### src/rtl/low_power_approx_adder_pkg.sv
// low_power_approx_adder_pkg: shared widths and cell mode constants for the approximate adder
package low_power_approx_adder_pkg;
    localparam int   ADD_WIDTH   = 4;
    localparam int   MASK_WIDTH  = ADD_WIDTH - 1;
    localparam logic MODE_APPROX = 1'b0;
    localparam logic MODE_EXACT  = 1'b1;
endpackage

### src/rtl/low_power_approx_adder_fa_cell.sv
// approx_fa_cell: one adder bit, exact full adder or carry-breaking OR/AND approximation
module approx_fa_cell
    import low_power_approx_adder_pkg::*;
(
    input  logic a,
    input  logic b,
    input  logic c_in,
    input  logic mode,
    output logic s,
    output logic c_out
);
    logic w_a, w_b, w_c;
    // exact-path inputs are forced low in approximate mode so that logic stays quiet
    always_comb begin
        w_a   = a & mode;
        w_b   = b & mode;
        w_c   = c_in & mode;
        s     = (mode == MODE_EXACT) ? (w_a ^ w_b ^ w_c) : (a | b);
        c_out = (mode == MODE_EXACT) ? ((w_a & w_b) | (w_a & w_c) | (w_b & w_c)) : (a & b);
    end
endmodule

### src/rtl/low_power_approx_adder.sv
// low_power_approx_adder: mask-configurable approximate ripple adder with registered sum
module low_power_approx_adder
    import low_power_approx_adder_pkg::*;
#(
    parameter int WIDTH = ADD_WIDTH
) (
    input  logic             clk,
    input  logic             rst_n,
    input  logic [WIDTH-1:0] in1,
    input  logic [WIDTH-1:0] in2,
    input  logic [WIDTH-2:0] mask,
    input  logic             in_valid,
    output logic [WIDTH-1:0] out,
    output logic             out_valid
);
    logic [WIDTH-1:0] w_c;
    logic [WIDTH-1:0] w_sum;
    logic             w_carry_unused;
    logic [WIDTH-1:0] r_out;
    logic             r_valid;
    assign w_c[0] = 1'b0;
    for (genvar i = 0; i < WIDTH; i++) begin : g_bit
        if (i == WIDTH - 1) begin : g_msb
            approx_fa_cell u_cell (
                .a     (in1[i]),
                .b     (in2[i]),
                .c_in  (w_c[i]),
                .mode  (MODE_EXACT),
                .s     (w_sum[i]),
                .c_out (w_carry_unused)
            );
        end else begin : g_lo
            approx_fa_cell u_cell (
                .a     (in1[i]),
                .b     (in2[i]),
                .c_in  (w_c[i]),
                .mode  (mask[i]),
                .s     (w_sum[i]),
                .c_out (w_c[i+1])
            );
        end
    end
    always_ff @(posedge clk or negedge rst_n) begin
        if (!rst_n) begin
            r_out   <= '0;
            r_valid <= 1'b0;
        end else begin
            r_valid <= in_valid;
            if (in_valid) r_out <= w_sum;
        end
    end
    assign out       = r_out;
    assign out_valid = r_valid;
endmodule

### config.mk
export PLATFORM = ihp-sg13g2
export DESIGN_NAME = low_power_approx_adder
export DESIGN_NICKNAME = d
export VERILOG_FILES = /design/src/rtl/low_power_approx_adder_pkg.sv /design/src/rtl/low_power_approx_adder_fa_cell.sv /design/src/rtl/low_power_approx_adder.sv
export SDC_FILE = /design/constraint.sdc
export NUM_CORES = 1
export LEC_CHECK = 0
export BUFFER_PORTS_ARGS = -buffer_cell sg13g2_buf_2
export CAP_MARGIN = 5
export CORE_AREA = 18 18 81 84
export CTS_CLUSTER_SIZE = 8
export DETAILED_ROUTE_END_ITERATION = 8
export DIE_AREA = 0 0 99 102
export GPL_ROUTABILITY_DRIVEN = 0
export PLACE_DENSITY = 0.35
export SYNTH_ARGS = -nofsm -noshare
export SYNTH_HDL_FRONTEND = slang
export SYNTH_SLANG_ARGS = --single-unit
### constraint.sdc
create_clock -name clk -period 0.8 [get_ports clk]
set_input_delay 0.04 -clock clk [delete_from_list [all_inputs] [get_ports clk]]
set_output_delay 0.04 -clock clk [all_outputs]
set_load 0.01 [all_outputs]
### ihp-sg13g2_excerpts/config.mk
# From ihp-sg13g2/config.mk (excerpt)
# A value set with ?= is a default, which the design's own settings replace.
export DONT_USE_CELLS += \
sg13g2_lgcp_1 \
sg13g2_sighold \
sg13g2_slgcp_1 \
sg13g2_dfrbp_2
export IO_PLACER_V ?= Metal2
export IO_PLACER_H ?= Metal3
export MIN_ROUTING_LAYER    ?= Metal2
export MAX_ROUTING_LAYER    ?= Metal5
### ihp-sg13g2_excerpts/tech.lef
# From ihp-sg13g2/lef/sg13g2_tech.lef (excerpt)
LAYER Metal2
  TYPE ROUTING ;
  DIRECTION VERTICAL ;
  PITCH 0.48 ;
  WIDTH 0.20 ;
END Metal2
LAYER Metal3
  TYPE ROUTING ;
  DIRECTION HORIZONTAL ;
  PITCH 0.42 ;
  WIDTH 0.20 ;
END Metal3
LAYER Metal4
  TYPE ROUTING ;
  DIRECTION VERTICAL ;
  PITCH 0.48 ;
  WIDTH 0.20 ;
END Metal4
LAYER Metal5
  TYPE ROUTING ;
  DIRECTION HORIZONTAL ;
  PITCH 0.42 ;
  WIDTH 0.20 ;
END Metal5
# From ihp-sg13g2/lef/sg13g2_stdcell.lef (excerpt)
SITE CoreSite
  CLASS CORE ;
  SIZE 0.48 BY 3.78 ;
END CoreSite
### ihp-sg13g2_excerpts/setRC.tcl
# From ihp-sg13g2/setRC.tcl (excerpt)
# Resistance in kohm and capacitance in pF, per um of wire. Final timing uses extracted values instead.
set_layer_rc -layer Metal2 -resistance 2.53519E-03 -capacitance 1.69121E-04
set_layer_rc -layer Metal3 -resistance 1.54329E-03 -capacitance 1.82832E-04
set_layer_rc -layer Metal4 -resistance 6.31424E-04 -capacitance 1.66454E-04
set_layer_rc -layer Metal5 -resistance 6.84051E-04 -capacitance 8.57431E-05
set_wire_rc -signal -resistance 2.07259E-03 -capacitance 1.73072E-04
set_wire_rc -clock -resistance 2.48603E-03 -capacitance 1.44812E-04
### ihp-sg13g2_excerpts/cells.lib
/* An excerpt, not the whole library; the values are those that the flow read. Cells: for some kinds
   of gate, the type with the most total area after synthesis (run 1). Some cells of the worst setup
   path after synthesis (run 1) are included. Some of that path's arcs have their delay table, with
   only the index points near the path's slews and loads. Of an arc's conditions, only those that
   set its delay on the path are kept. Everything else is left out. */
/* ihp-sg13g2/lib/sg13g2_stdcell_typ_1p20V_25C.lib */
library (sg13g2_stdcell_typ_1p20V_25C) {
  delay_model : table_lookup;
  capacitive_load_unit (1,pf);
  leakage_power_unit : "1pW";
  time_unit : "1ns";
  voltage_unit : "1V";
  nom_temperature : 25;
  nom_voltage : 1.2;
  operating_conditions (sg13g2_stdcell_typ_1p20V_25C) {
    process : 1;
    temperature : 25;
    voltage : 1.2;
  }
  lu_table_template (TIMING_DELAY_7x7ds1) {
    variable_1 : input_net_transition;
    variable_2 : total_output_net_capacitance;
  }
  cell (sg13g2_a21o_1) {
    area : 12.7008;
    pin (X) {
      direction : "output";
      function : "((A1*A2)+B1)";
      timing () {
        related_pin : "A2";
        timing_sense : positive_unate;
        timing_type : combinational;
        when : "!B1";
        cell_rise (TIMING_DELAY_7x7ds1) {
          index_1 ("0.0186, 0.0966");
          index_2 ("0.001, 0.0234");
          values ( \
            "0.0846909, 0.155278", \
            "0.117911, 0.188922" \
          );
        }
      }
    }
    pin (A1) {
      direction : "input";
      capacitance : 0.00271758;
    }
    pin (A2) {
      direction : "input";
      capacitance : 0.00280734;
    }
    pin (B1) {
      direction : "input";
      capacitance : 0.00263163;
    }
  }
  cell (sg13g2_a21oi_2) {
    area : 14.5152;
    pin (Y) {
      direction : "output";
      function : "!((A1*A2)+B1)";
      timing () {
        related_pin : "A1";
        timing_sense : negative_unate;
        timing_type : combinational;
        cell_rise (TIMING_DELAY_7x7ds1) {
          index_1 ("0.0186, 0.0966");
          index_2 ("0.001, 0.0468");
          values ( \
            "0.0426892, 0.17852", \
            "0.0672979, 0.210893" \
          );
        }
      }
    }
    pin (A1) {
      direction : "input";
      capacitance : 0.00581304;
    }
    pin (A2) {
      direction : "input";
      capacitance : 0.00608028;
    }
    pin (B1) {
      direction : "input";
      capacitance : 0.00564011;
    }
  }
  cell (sg13g2_dfrbpq_1) {
    area : 48.9888;
    cell_leakage_power : 510.516;
    pin (Q) {
      direction : "output";
      function : "IQ";
    }
    pin (CLK) {
      direction : "input";
      capacitance : 0.00276968;
    }
    pin (D) {
      direction : "input";
      capacitance : 0.00141962;
    }
    pin (RESET_B) {
      direction : "input";
      capacitance : 0.00508666;
    }
    ff (IQ,IQN) {
      clear : "RESET_B'";
      clocked_on : "CLK";
      next_state : "D";
    }
  }
  cell (sg13g2_nand3_1) {
    area : 9.072;
    cell_leakage_power : 87.1848;
    pin (Y) {
      direction : "output";
      function : "!(A*B*C)";
      timing () {
        related_pin : "C";
        timing_sense : negative_unate;
        timing_type : combinational;
        cell_fall (TIMING_DELAY_7x7ds1) {
          index_1 ("0.0186, 0.0966");
          index_2 ("0.001, 0.0234, 0.039");
          values ( \
            "0.0571511, 0.192513, 0.285443", \
            "0.0828929, 0.223763, 0.317191" \
          );
        }
      }
    }
    pin (A) {
      direction : "input";
      capacitance : 0.00287977;
    }
    pin (B) {
      direction : "input";
      capacitance : 0.00300949;
    }
    pin (C) {
      direction : "input";
      capacitance : 0.00297917;
    }
  }
  cell (sg13g2_o21ai_1) {
    area : 9.072;
    cell_leakage_power : 126.64;
    pin (Y) {
      direction : "output";
      function : "!((A1+A2)*B1)";
      timing () {
        related_pin : "A2";
        timing_sense : negative_unate;
        timing_type : combinational;
        cell_rise (TIMING_DELAY_7x7ds1) {
          index_1 ("0.0186, 0.0966");
          index_2 ("0.001, 0.0234");
          values ( \
            "0.0584838, 0.216364", \
            "0.0878974, 0.251992" \
          );
        }
      }
    }
    pin (A1) {
      direction : "input";
      capacitance : 0.00337155;
    }
    pin (A2) {
      direction : "input";
      capacitance : 0.0033406;
    }
    pin (B1) {
      direction : "input";
      capacitance : 0.00320963;
    }
  }
}
# After elaboration in Yosys (flattened, before gate mapping)

Cells that the tools add are included.

Input bits: 14
Bits in registers: 5
Output and inout bits: 5

Bitwise gates (word level): 32
Mux-type cells: 6

Operator list:

| kind        | count |
|---|---|
| $and 1x1->1 | 18 |
| $or 1x1->1  | 7 |
| $xor 1x1->1 | 7 |
| $mux 1      | 6 |

# Depth between registers and ports, before layout

Gate-level depths: netlist (run 1).

Depth after elaboration: 14
Depth in mapped cells: 5

# By module

From an unflattened synthesis (run 1), not the netlist that was laid out.

Cell total of the unflattened synthesis: 43
Area total of the unflattened synthesis: 665.7 µm²

Modules (own cells, without submodules):

| module                 | area an instance (µm²) | times used | cells an instance |
|---|---|---|---|
| approx_fa_cell         | 83.4                   | 4          | 8 |
| low_power_approx_adder | 332.0                  | 1          | 11 |

# Least setup slack after synthesis (run 1)

OpenSTA, ideal clock, no wires.

Path type: in2reg
Start point: in in2[0]
End point: reg r_out[2], in the netlist out[2]
Library setup time: 128 ps
Arrival: 519 ps
Required time: 672 ps
Stages: 5
Path slack: 154 ps
Path through: nand3_1 a21oi_2 a21o_1 nand3_1 o21ai_1

Word-level cells in the longest chain between the ends: 11
Elaborated cells on any way between the ends: 13

Ends and longest elaborated chain:

| element              | line                                 | RTL |
|---|---|---|
| from (decl)          | low_power_approx_adder.sv:10         | `input logic [WIDTH-1:0] in2,` |
| $and 1x1->1          | low_power_approx_adder_fa_cell.sv:16 | `w_b = b & mode;` |
| $and 1x1->1          | low_power_approx_adder_fa_cell.sv:19 | `c_out = (mode == MODE_EXACT) ? ((w_a & w_b) \| (w_a & w_c) \| (w_b & w_c)) : (a & b);` |
| $mux 1 *             | low_power_approx_adder_fa_cell.sv:19 |  |
| $and 1x1->1 *        | low_power_approx_adder_fa_cell.sv:17 | `w_c = c_in & mode;` |
| $and 1x1->1          | low_power_approx_adder_fa_cell.sv:19 |  |
| $or 1x1->1           | low_power_approx_adder_fa_cell.sv:19 |  |
| $or 1x1->1 *         | low_power_approx_adder_fa_cell.sv:19 |  |
| $mux 1 *             | low_power_approx_adder_fa_cell.sv:19 |  |
| $and 1x1->1 *        | low_power_approx_adder_fa_cell.sv:17 |  |
| $xor 1x1->1 *        | low_power_approx_adder_fa_cell.sv:18 | `s = (mode == MODE_EXACT) ? (w_a ^ w_b ^ w_c) : (a \| b);` |
| $mux 1 *             | low_power_approx_adder_fa_cell.sv:18 |  |
| to (signal assigned) | low_power_approx_adder.sv:49         | `if (in_valid) r_out <= w_sum;` |
| to (decl)            | low_power_approx_adder.sv:19         | `logic [WIDTH-1:0] r_out;` |

Mark *: on every way between the ends. The rest lies on a longest branch, timed or not.
A chain may end at the register's enable or synchronous reset.

# Worst setup path in the final report (run 1)

Same ends and word-level chain as after synthesis.

# Use of the excerpt's cells after synthesis (run 1)

Instances and area:

| library cell                  | count | area of all instances (µm²) |
|---|---|---|
| dfrbpq_1                      | 5     | 244.9 |
| nand3_1                       | 5     | 45.4 |
| o21ai_1                       | 5     | 45.4 |
| a21oi_2                       | 1     | 14.5 |
| a21o_1                        | 1     | 12.7 |
| types not in the excerpt (13) | 22    | 215.8 |
| all cells                     | 39    | 578.7 |

# Cell delays on the worst setup path before layout (run 1)

OpenSTA, ideal clock, no wires.

Path type: in2reg
Input arrival: 0.0400 ns

Arc by arc:

| library cell | arc     | transitions  | input slew (ns) | load (pF) | arc delay (ns) | arrival at the output (ns) |
|---|---|---|---|---|---|---|
| nand3_1      | C -> Y  | rise -> fall | 0.0000          | 0.0090    | 0.0988         | 0.1388 |
| a21oi_2      | A1 -> Y | fall -> rise | 0.0960          | 0.0157    | 0.1133         | 0.2522 |
| a21o_1       | A2 -> X | rise -> rise | 0.0908          | 0.0031    | 0.1221         | 0.3743 |
| nand3_1      | B -> Y  | rise -> fall | 0.0298          | 0.0032    | 0.0702         | 0.4444 |
| o21ai_1      | A2 -> Y | fall -> rise | 0.0526          | 0.0014    | 0.0742         | 0.5187 |

Arrival: 0.5187 ns
Required time: 0.6725 ns
Path slack: 0.1538 ns

==> results of run 1 <==
-- flip-flops by register name, summed over array words and instances, names as in the netlist --
name       flops
out_valid      1
out            4
-- power breakdown --
group / internal, uW / switching (uW) / total [uW]
clock network: 77.3 / 67.6 / 145
logic: 57.3 / 56.6 / 114
registers: 363 / 7.60 / 371
-- worst max-delay path by stage --
| stage | endpoint | depth (start not counted) |
|---|---|---|
| after CTS | out[2]$_DFFE_PN0P_ | 6 |
| after global placement | out[2]$_DFFE_PN0P_ | 6 |
| after floorplan | out[2]$_DFFE_PN0P_ | 5 |
| final | out[2]$_DFFE_PN0P_ | 6 |
| after global routing | out[2]$_DFFE_PN0P_ | 6 |
| after detailed placement | out[2]$_DFFE_PN0P_ | 6 |
-- stage by stage --
stage               cells  total power (uW)  setup slack, ps  TNS (ps)   util
floorplan              39               424              154         0      -
global placement       57               490            -4.40     -7.30  0.185
detailed placement     57               491            -6.85     -10.2  0.185
CTS                    61               635              143         0  0.193
global route           61               662             28.2         0  0.193
finish                 61               630              149         0  0.193
-- worst register-to-register path, delay by kind of cell, from the launching register on --
| family | cells | stage delay (ps) |
|---|---|---|
| compound gates | 1 | 70 |
| buf+inv | 1 | 30 |
| flops | 1 | 180 |
-- layer usage --
metal	wire [um]	track usage	vias to the layer above	share of wire
Metal4	10	0.000940	0	0.0075
Metal5	0	0	-	0
Metal3	534	0.0294	2	0.40
Metal1	-	-	184	-
Metal2	791	0.0578	127	0.59
-- cells in the mapped netlist --
master and number:
o21ai_1 5, mux2_1 1, dfrbpq_1 5, a22oi_1 2, or2_2 1, nand2_2 1, nor2_2 1, xnor2_1 2
inv_1 5, nand3_1 5, a21oi_1 1, xor2_1 1, nand4_1 3, a21oi_2 1, nand2_1 2, a21o_1 1
nand2b_1 1, nor2_1 1
-- area by class of cell --
cell class / count / area, um^2 / area share
timing repair buffer: 18 / 163 / 0.211
inverter: 5 / 27.2 / 0.0351
clock inverter: 1 / 5.44 / 0.00703
sequential: 5 / 245 / 0.316
clock buffer: 3 / 27.2 / 0.0351
multi-input combinational: 29 / 307 / 0.396
-- logic make-up after synthesis --
family / count (synthesis)
XOR/XNOR: 3
AO/OA/AOI/OAI: 10
buffers and inverters: 5
AND/OR/NAND/NOR: 15
flip-flops: 5
multiplexers: 1
==> key figures, run 1 <==
Placed design
  • Port buffer count: 18
  • Placed Area: between 700 and 800 um^2
  • DP HPWL: about 1.1 mm

Finish
  • Fillers: approximately 310
  • Layout cell share with drive strength beyond 1: 0.410
  • Post-route design area: around 770 um^2
  • Most frequent cells in the layout: buf_2 (21), inv_1 (6), nand3_1 (5), o21ai_1 (5), dfrbpq_1 (5)
  • Ant diodes: 0
  • Commonest non-fill, non-tap cell in the layout: buf_2
  • Area Growth Syn to Fin: 33.9%
  • Fin nets: 76

Hold path
  • Hold Crit Depth: 1
  • HP Class: in2reg
  • Hold path endpoint: out_valid$_DFF_PN0_
  • HP Start: in_valid

Die
  • Die ar.: 10100 um^2
  • IO Count: 19
  • Placeable Area: 4010 um^2
  • Rows: 17
  • Die H: between 100 and 150 um
  • Starting Density: 0.144
  • Tap cells: 0
  • Die width: slightly below 100 um

Setup path
  • R2R Path End: out[0]$_DFFE_PN0P_
  • CP startpoint kind: input port
  • Worst path bufs/invs: 1
  • Worst-path cell chain: buf_2 > nand3_1 > a21oi_2 > a21o_1 > nand3_1 > o21ai_1
  • R2r worst-path depth: 2
  • Type of the worst setup path: in2reg
  • CP Data Arrival Time: roughly 670 ps
  • Crit. Startpoint: in2[0]
  • Worst R2R Setup Slack: 400 ps
  • Crit Path Max Fanout: 5
  • Crit path largest cell delay: between 100 and 150 ps
  • Reg2Reg Launch Point: out[0]$_DFFE_PN0P_
  • CP max-delay cell: nand3_1
  • Crit end category: flop
  • WP data required: slightly above 800 ps
  • Crit path max-delay family: compound AO/OA/AOI/OAI gates
  • Crit-path most repeated cell: nand3_1

Logic synthesis
  • Post-Syn Nets: between 50 and 60
  • Mapped Area: approximately 580 um^2
  • Post-synthesis simple-gate area fraction: 0.245
  • Register bit total from synthesis: 5
  • Mux cell area share after synthesis: 0.0314
  • Library cells used by synthesis: 18
  • Post-synthesis sequential area ratio: 0.423
  • Syn. warnings: 1
  • Ranking of synthesized cells by area: dfrbpq_1 (42%), nand3_1 (7.8%), o21ai_1 (7.8%)
  • Mean Syn Cell Area: around 15 um^2
  • Synth Instances: 39
  • Largest family of logic cells by synthesized area: simple AND/OR/NAND/NOR gates
  • Synth area leader: dfrbpq_1
  • Post-synthesis xor/xnor area fraction: 0.0752
  • Compound-Gate Fraction of Synth Area: 0.179
  • Post-synth top area share: 0.423

Clock tree
  • H-Tree Depth: 1
  • CTS tree: done
  • CTS Hold Buffers Added: 0
  • CTS root buf: buf_2
  • Sink Count: 5
  • PostCTS Resize Cnt: 0
  • Clock Path Buffers: 2
  • Reg clk slew, reported paths: approximately 40 ps
  • Clock Latency Late Sink: approximately 150 ps
  • # Post-CTS Setup Buffers: 0
  • CTS Buf Count: 3

Global route
  • Largest net degree at the start of global routing: 9
  • Tot GR Track Use: 0.0213
  • First-pass GRT wire length: about 2.3 mm
  • Vias in the first global route: 370
  • Antenna violations before repair: 0
  • GRT overflow: 0

Power
  • Leak Pwr: 0.201 uW
  • Power density over the cells: 813 nW/um^2
  • Max IR drop VDD: ~0.00046 V

Route
  • Vias per Instance: 5.13
  • Vias: between 300 and 400
  • Drt initial violations: 14
  • Drt pass-1 iters: 2
  • Drt wl/cell: between 20 and 25 um
  • Antenna Violating Nets Remaining: 0
  • Post-route DRC: 0
  • Final wirelength: 1.34 mm

Timing
  • Hold Fails Final Rpt: 0
  • Final period utilization: 0.814
  • Pins over their slew limit: 0
  • Max-slew headroom: 0.953
  • Max frequency: ~1500 MHz
  • Post-route minimum period: 651 ps
  • RSZ-0062 raised after global routing: false
  • Setup Viol. Count Final: 0
  • Worst Tran Pin Value: roughly 120 ps
  • Hold_ws: 36.4 ps
  • Clock Skews: 0 ps
  • Max-fanout violation count: 0

Job
  • Max-capacitance violation count: 0

Outcome
  • Run status: completed
(Power assumes the default switching activity.)
==> run 2: changes to the inputs <==
--- a/config.mk
+++ b/config.mk
@@ -12,7 +12,7 @@
 export DETAILED_ROUTE_END_ITERATION = 8
 export DIE_AREA = 0 0 99 102
 export GPL_ROUTABILITY_DRIVEN = 0
-export PLACE_DENSITY = 0.35
+export PLACE_DENSITY = 0.34
 export SYNTH_ARGS = -nofsm -noshare
 export SYNTH_HDL_FRONTEND = slang
 export SYNTH_SLANG_ARGS = --single-unit
==> run 2 against run 1 <==
Clock-buffer cell count unchanged. Cell count unchanged. Routed wire length decreased by 0.37%. Largest power group unchanged. Sequential power about the same. Critical path type unchanged.
==> key figures, run 2 (synthesis gave the netlist of run 1 again) <==
Timing
  • Post-route minimum period: 649 ps (-1.87 ps)
  • Clock Skews: 0 ps (unchanged)
  • Pins over their slew limit: 0 (unchanged)
  • Hold Fails Final Rpt: 0 (unchanged)
  • Max-fanout violation count: 0 (unchanged)
  • Max frequency: 1540 MHz (+0.29%)
  • RSZ-0062 raised after global routing: false
  • Worst Tran Pin Value: 114 ps (-4.58 ps)
  • Setup Viol. Count Final: 0 (unchanged)
  • Max-slew headroom: 0.954 (+0.00183)
  • Final period utilization: 0.811 (-0.00234)

Power
  • Sw frac: 0.212 (+0.00251)
  • Power density over the cells: 815 nW/um^2 (+0.31%)
  • Comb pwr share: 0.181 (about the same)
  • Leak Pwr: 0.202 uW (+0.59%)
  • Max IR drop VDD: 0.00148 V (+220%)
  • Seq pwr share: 0.588 (about the same)
  • Clock power share: 0.231 (about the same)
  • Int Pwr: 498 uW (about the same)
  • P_sw: 134 uW (+1.5%)

Setup path
  • Type of the worst setup path: in2reg
  • WP data required: 820 ps (about the same)
  • Crit end category: flop
  • CP startpoint kind: input port
  • CP Data Arrival Time: 670 ps (about the same)
  • Worst R2R Setup Slack: 380 ps (-20 ps)
  • Crit Path Max Fanout: 5 (unchanged)

Finish
  • Layout cell share with drive strength beyond 1: 0.410 (unchanged)
  • Largest register FFs: 4 (unchanged)
  • Final Util: 0.193 (unchanged)
  • Commonest non-fill, non-tap cell in the layout: buf_2
  • Most frequent cells in the layout: buf_2 (21), inv_1 (6), nand3_1 (5), o21ai_1 (5), dfrbpq_1 (5)
  • Ant diodes: 0 (unchanged)
  • Fin nets: 76 (unchanged)
  • Area Growth Syn to Fin: 33.9% (unchanged)
  • Layout Cells excl Fill: 61 (unchanged)

Placed design
  • DP HPWL: 1.11 mm (-1.5%)
  • Placed cells: 57 (unchanged)
  • Port buffer count: 18 (unchanged)

Clock tree
  • CTS Buf Count: 3 (unchanged)
  • # Post-CTS Setup Buffers: 0 (unchanged)
  • H-Tree Depth: 1 (unchanged)
  • PostCTS Resize Cnt: 0 (unchanged)
  • CTS Hold Buffers Added: 0 (unchanged)
  • CTS tree: done
  • Reg clk slew, reported paths: 40 ps (about the same)
  • Clock Path Buffers: 2 (unchanged)
  • Sink Count: 5 (unchanged)
  • Clock Latency Late Sink: 150 ps (about the same)
  • CTS root buf: buf_2

Global route
  • Antenna violations before repair: 0 (unchanged)
  • Largest net degree at the start of global routing: 9 (unchanged)
  • Vias in the first global route: 345 (-6.8%)
  • Tot GR Track Use: 0.0201 (-0.00115)
  • First-pass GRT wire length: 2.12 mm (-5.7%)
  • GRT overflow: 0 (unchanged)

Die
  • Die ar.: 10100 um^2 (unchanged)
  • Die H: 102 um (unchanged)
  • Placeable Area: 4010 um^2 (unchanged)
  • IO Count: 19 (unchanged)
  • Starting Density: 0.144 (unchanged)
  • Die width: 99 um (unchanged)
  • Tap cells: 0 (unchanged)
  • Rows: 17 (unchanged)

Hold path
  • HP Class: in2reg

Job
  • Max-capacitance violation count: 0 (unchanged)

Route
  • Post-route DRC: 0 (unchanged)
  • Drt pass-1 iters: 3 (+1)
  • Antenna Violating Nets Remaining: 0 (unchanged)
  • Vias: 309 (-1.3%)
  • Final wirelength: 1.33 mm (-0.37%)
  • Drt wl/cell: 21.8 um (-0.37%)
  • Drt initial violations: 4 (-10)
  • Vias per Instance: 5.07 (-1.3%)

Outcome
  • Run status: completed
## run 2: cell counts in the layout (fill, tap and decap cells not counted)
Identical to the previous run, type by type.
## run 2: metrics by stage
stage / instance area (um^2) / hold WS, ps / worst slack [ps] / total power, uW / TNS, ps
global route: 775 / 51.2 / 60.1 / 668 / 0
floorplan: 579 / 72.2 / 154 / 424 / 0
finish: 775 / 42.6 / 151 / 632 / 0
global placement: 742 / 198 / -2.73 / 491 / -2.73
detailed placement: 742 / 198 / -12.3 / 491 / -20.4
CTS: 775 / 40.8 / 142 / 640 / 0
## run 2: power by group through the flow
stage	Combinational, uW	Clock [uW]	Sequential (uW)
after detailed placement	117	0	374
final	115	146	371
after CTS	117	152	371
after floorplan	44.4	0	380
after global placement	116	0	374
after global routing	130	164	374
## run 2: path summary, 6_finish.rpt
kind	startpoint	to	cells past startpoint
hold reg to reg	out[0]$_DFFE_PN0P_	out[0]$_DFFE_PN0P_	2
min in group asynchronous	rst_n	out_valid$_DFF_PN0_	1
max in group asynchronous	rst_n	out[2]$_DFFE_PN0P_	1
setup / recovery	in2[0]	out[2]$_DFFE_PN0P_	6
hold / removal	in_valid	out_valid$_DFF_PN0_	1
setup reg to reg	out[2]$_DFFE_PN0P_	out[2]$_DFFE_PN0P_	2
## run 2: critical path, cell delays in order
cell and delay [ps]:
buf_2 80, nand3_1 130, a21oi_2 130, a21o_1 130, nand3_1 80, o21ai_1 80
## run 2: cell type report
| cell class | count | area, um^2 |
|---|---|---|
| clock buffer | 3 | 27.2 |
| fill | 307 | 3240 |
| sequential | 5 | 245 |
| multi-input combinational | 29 | 307 |
| clock inverter | 1 | 5.44 |
| timing repair buffer | 18 | 163 |
| inverter | 5 | 27.2 |
## run 2: metal layers
metal	wire, um	global-route usage	part of all wire	vias up
Metal1	-	-	-	185
Metal2	763	0.0531	0.57	124
Metal3	568	0.0297	0.43	0
Metal4	0	0	0	0
Metal5	0	0	0	-
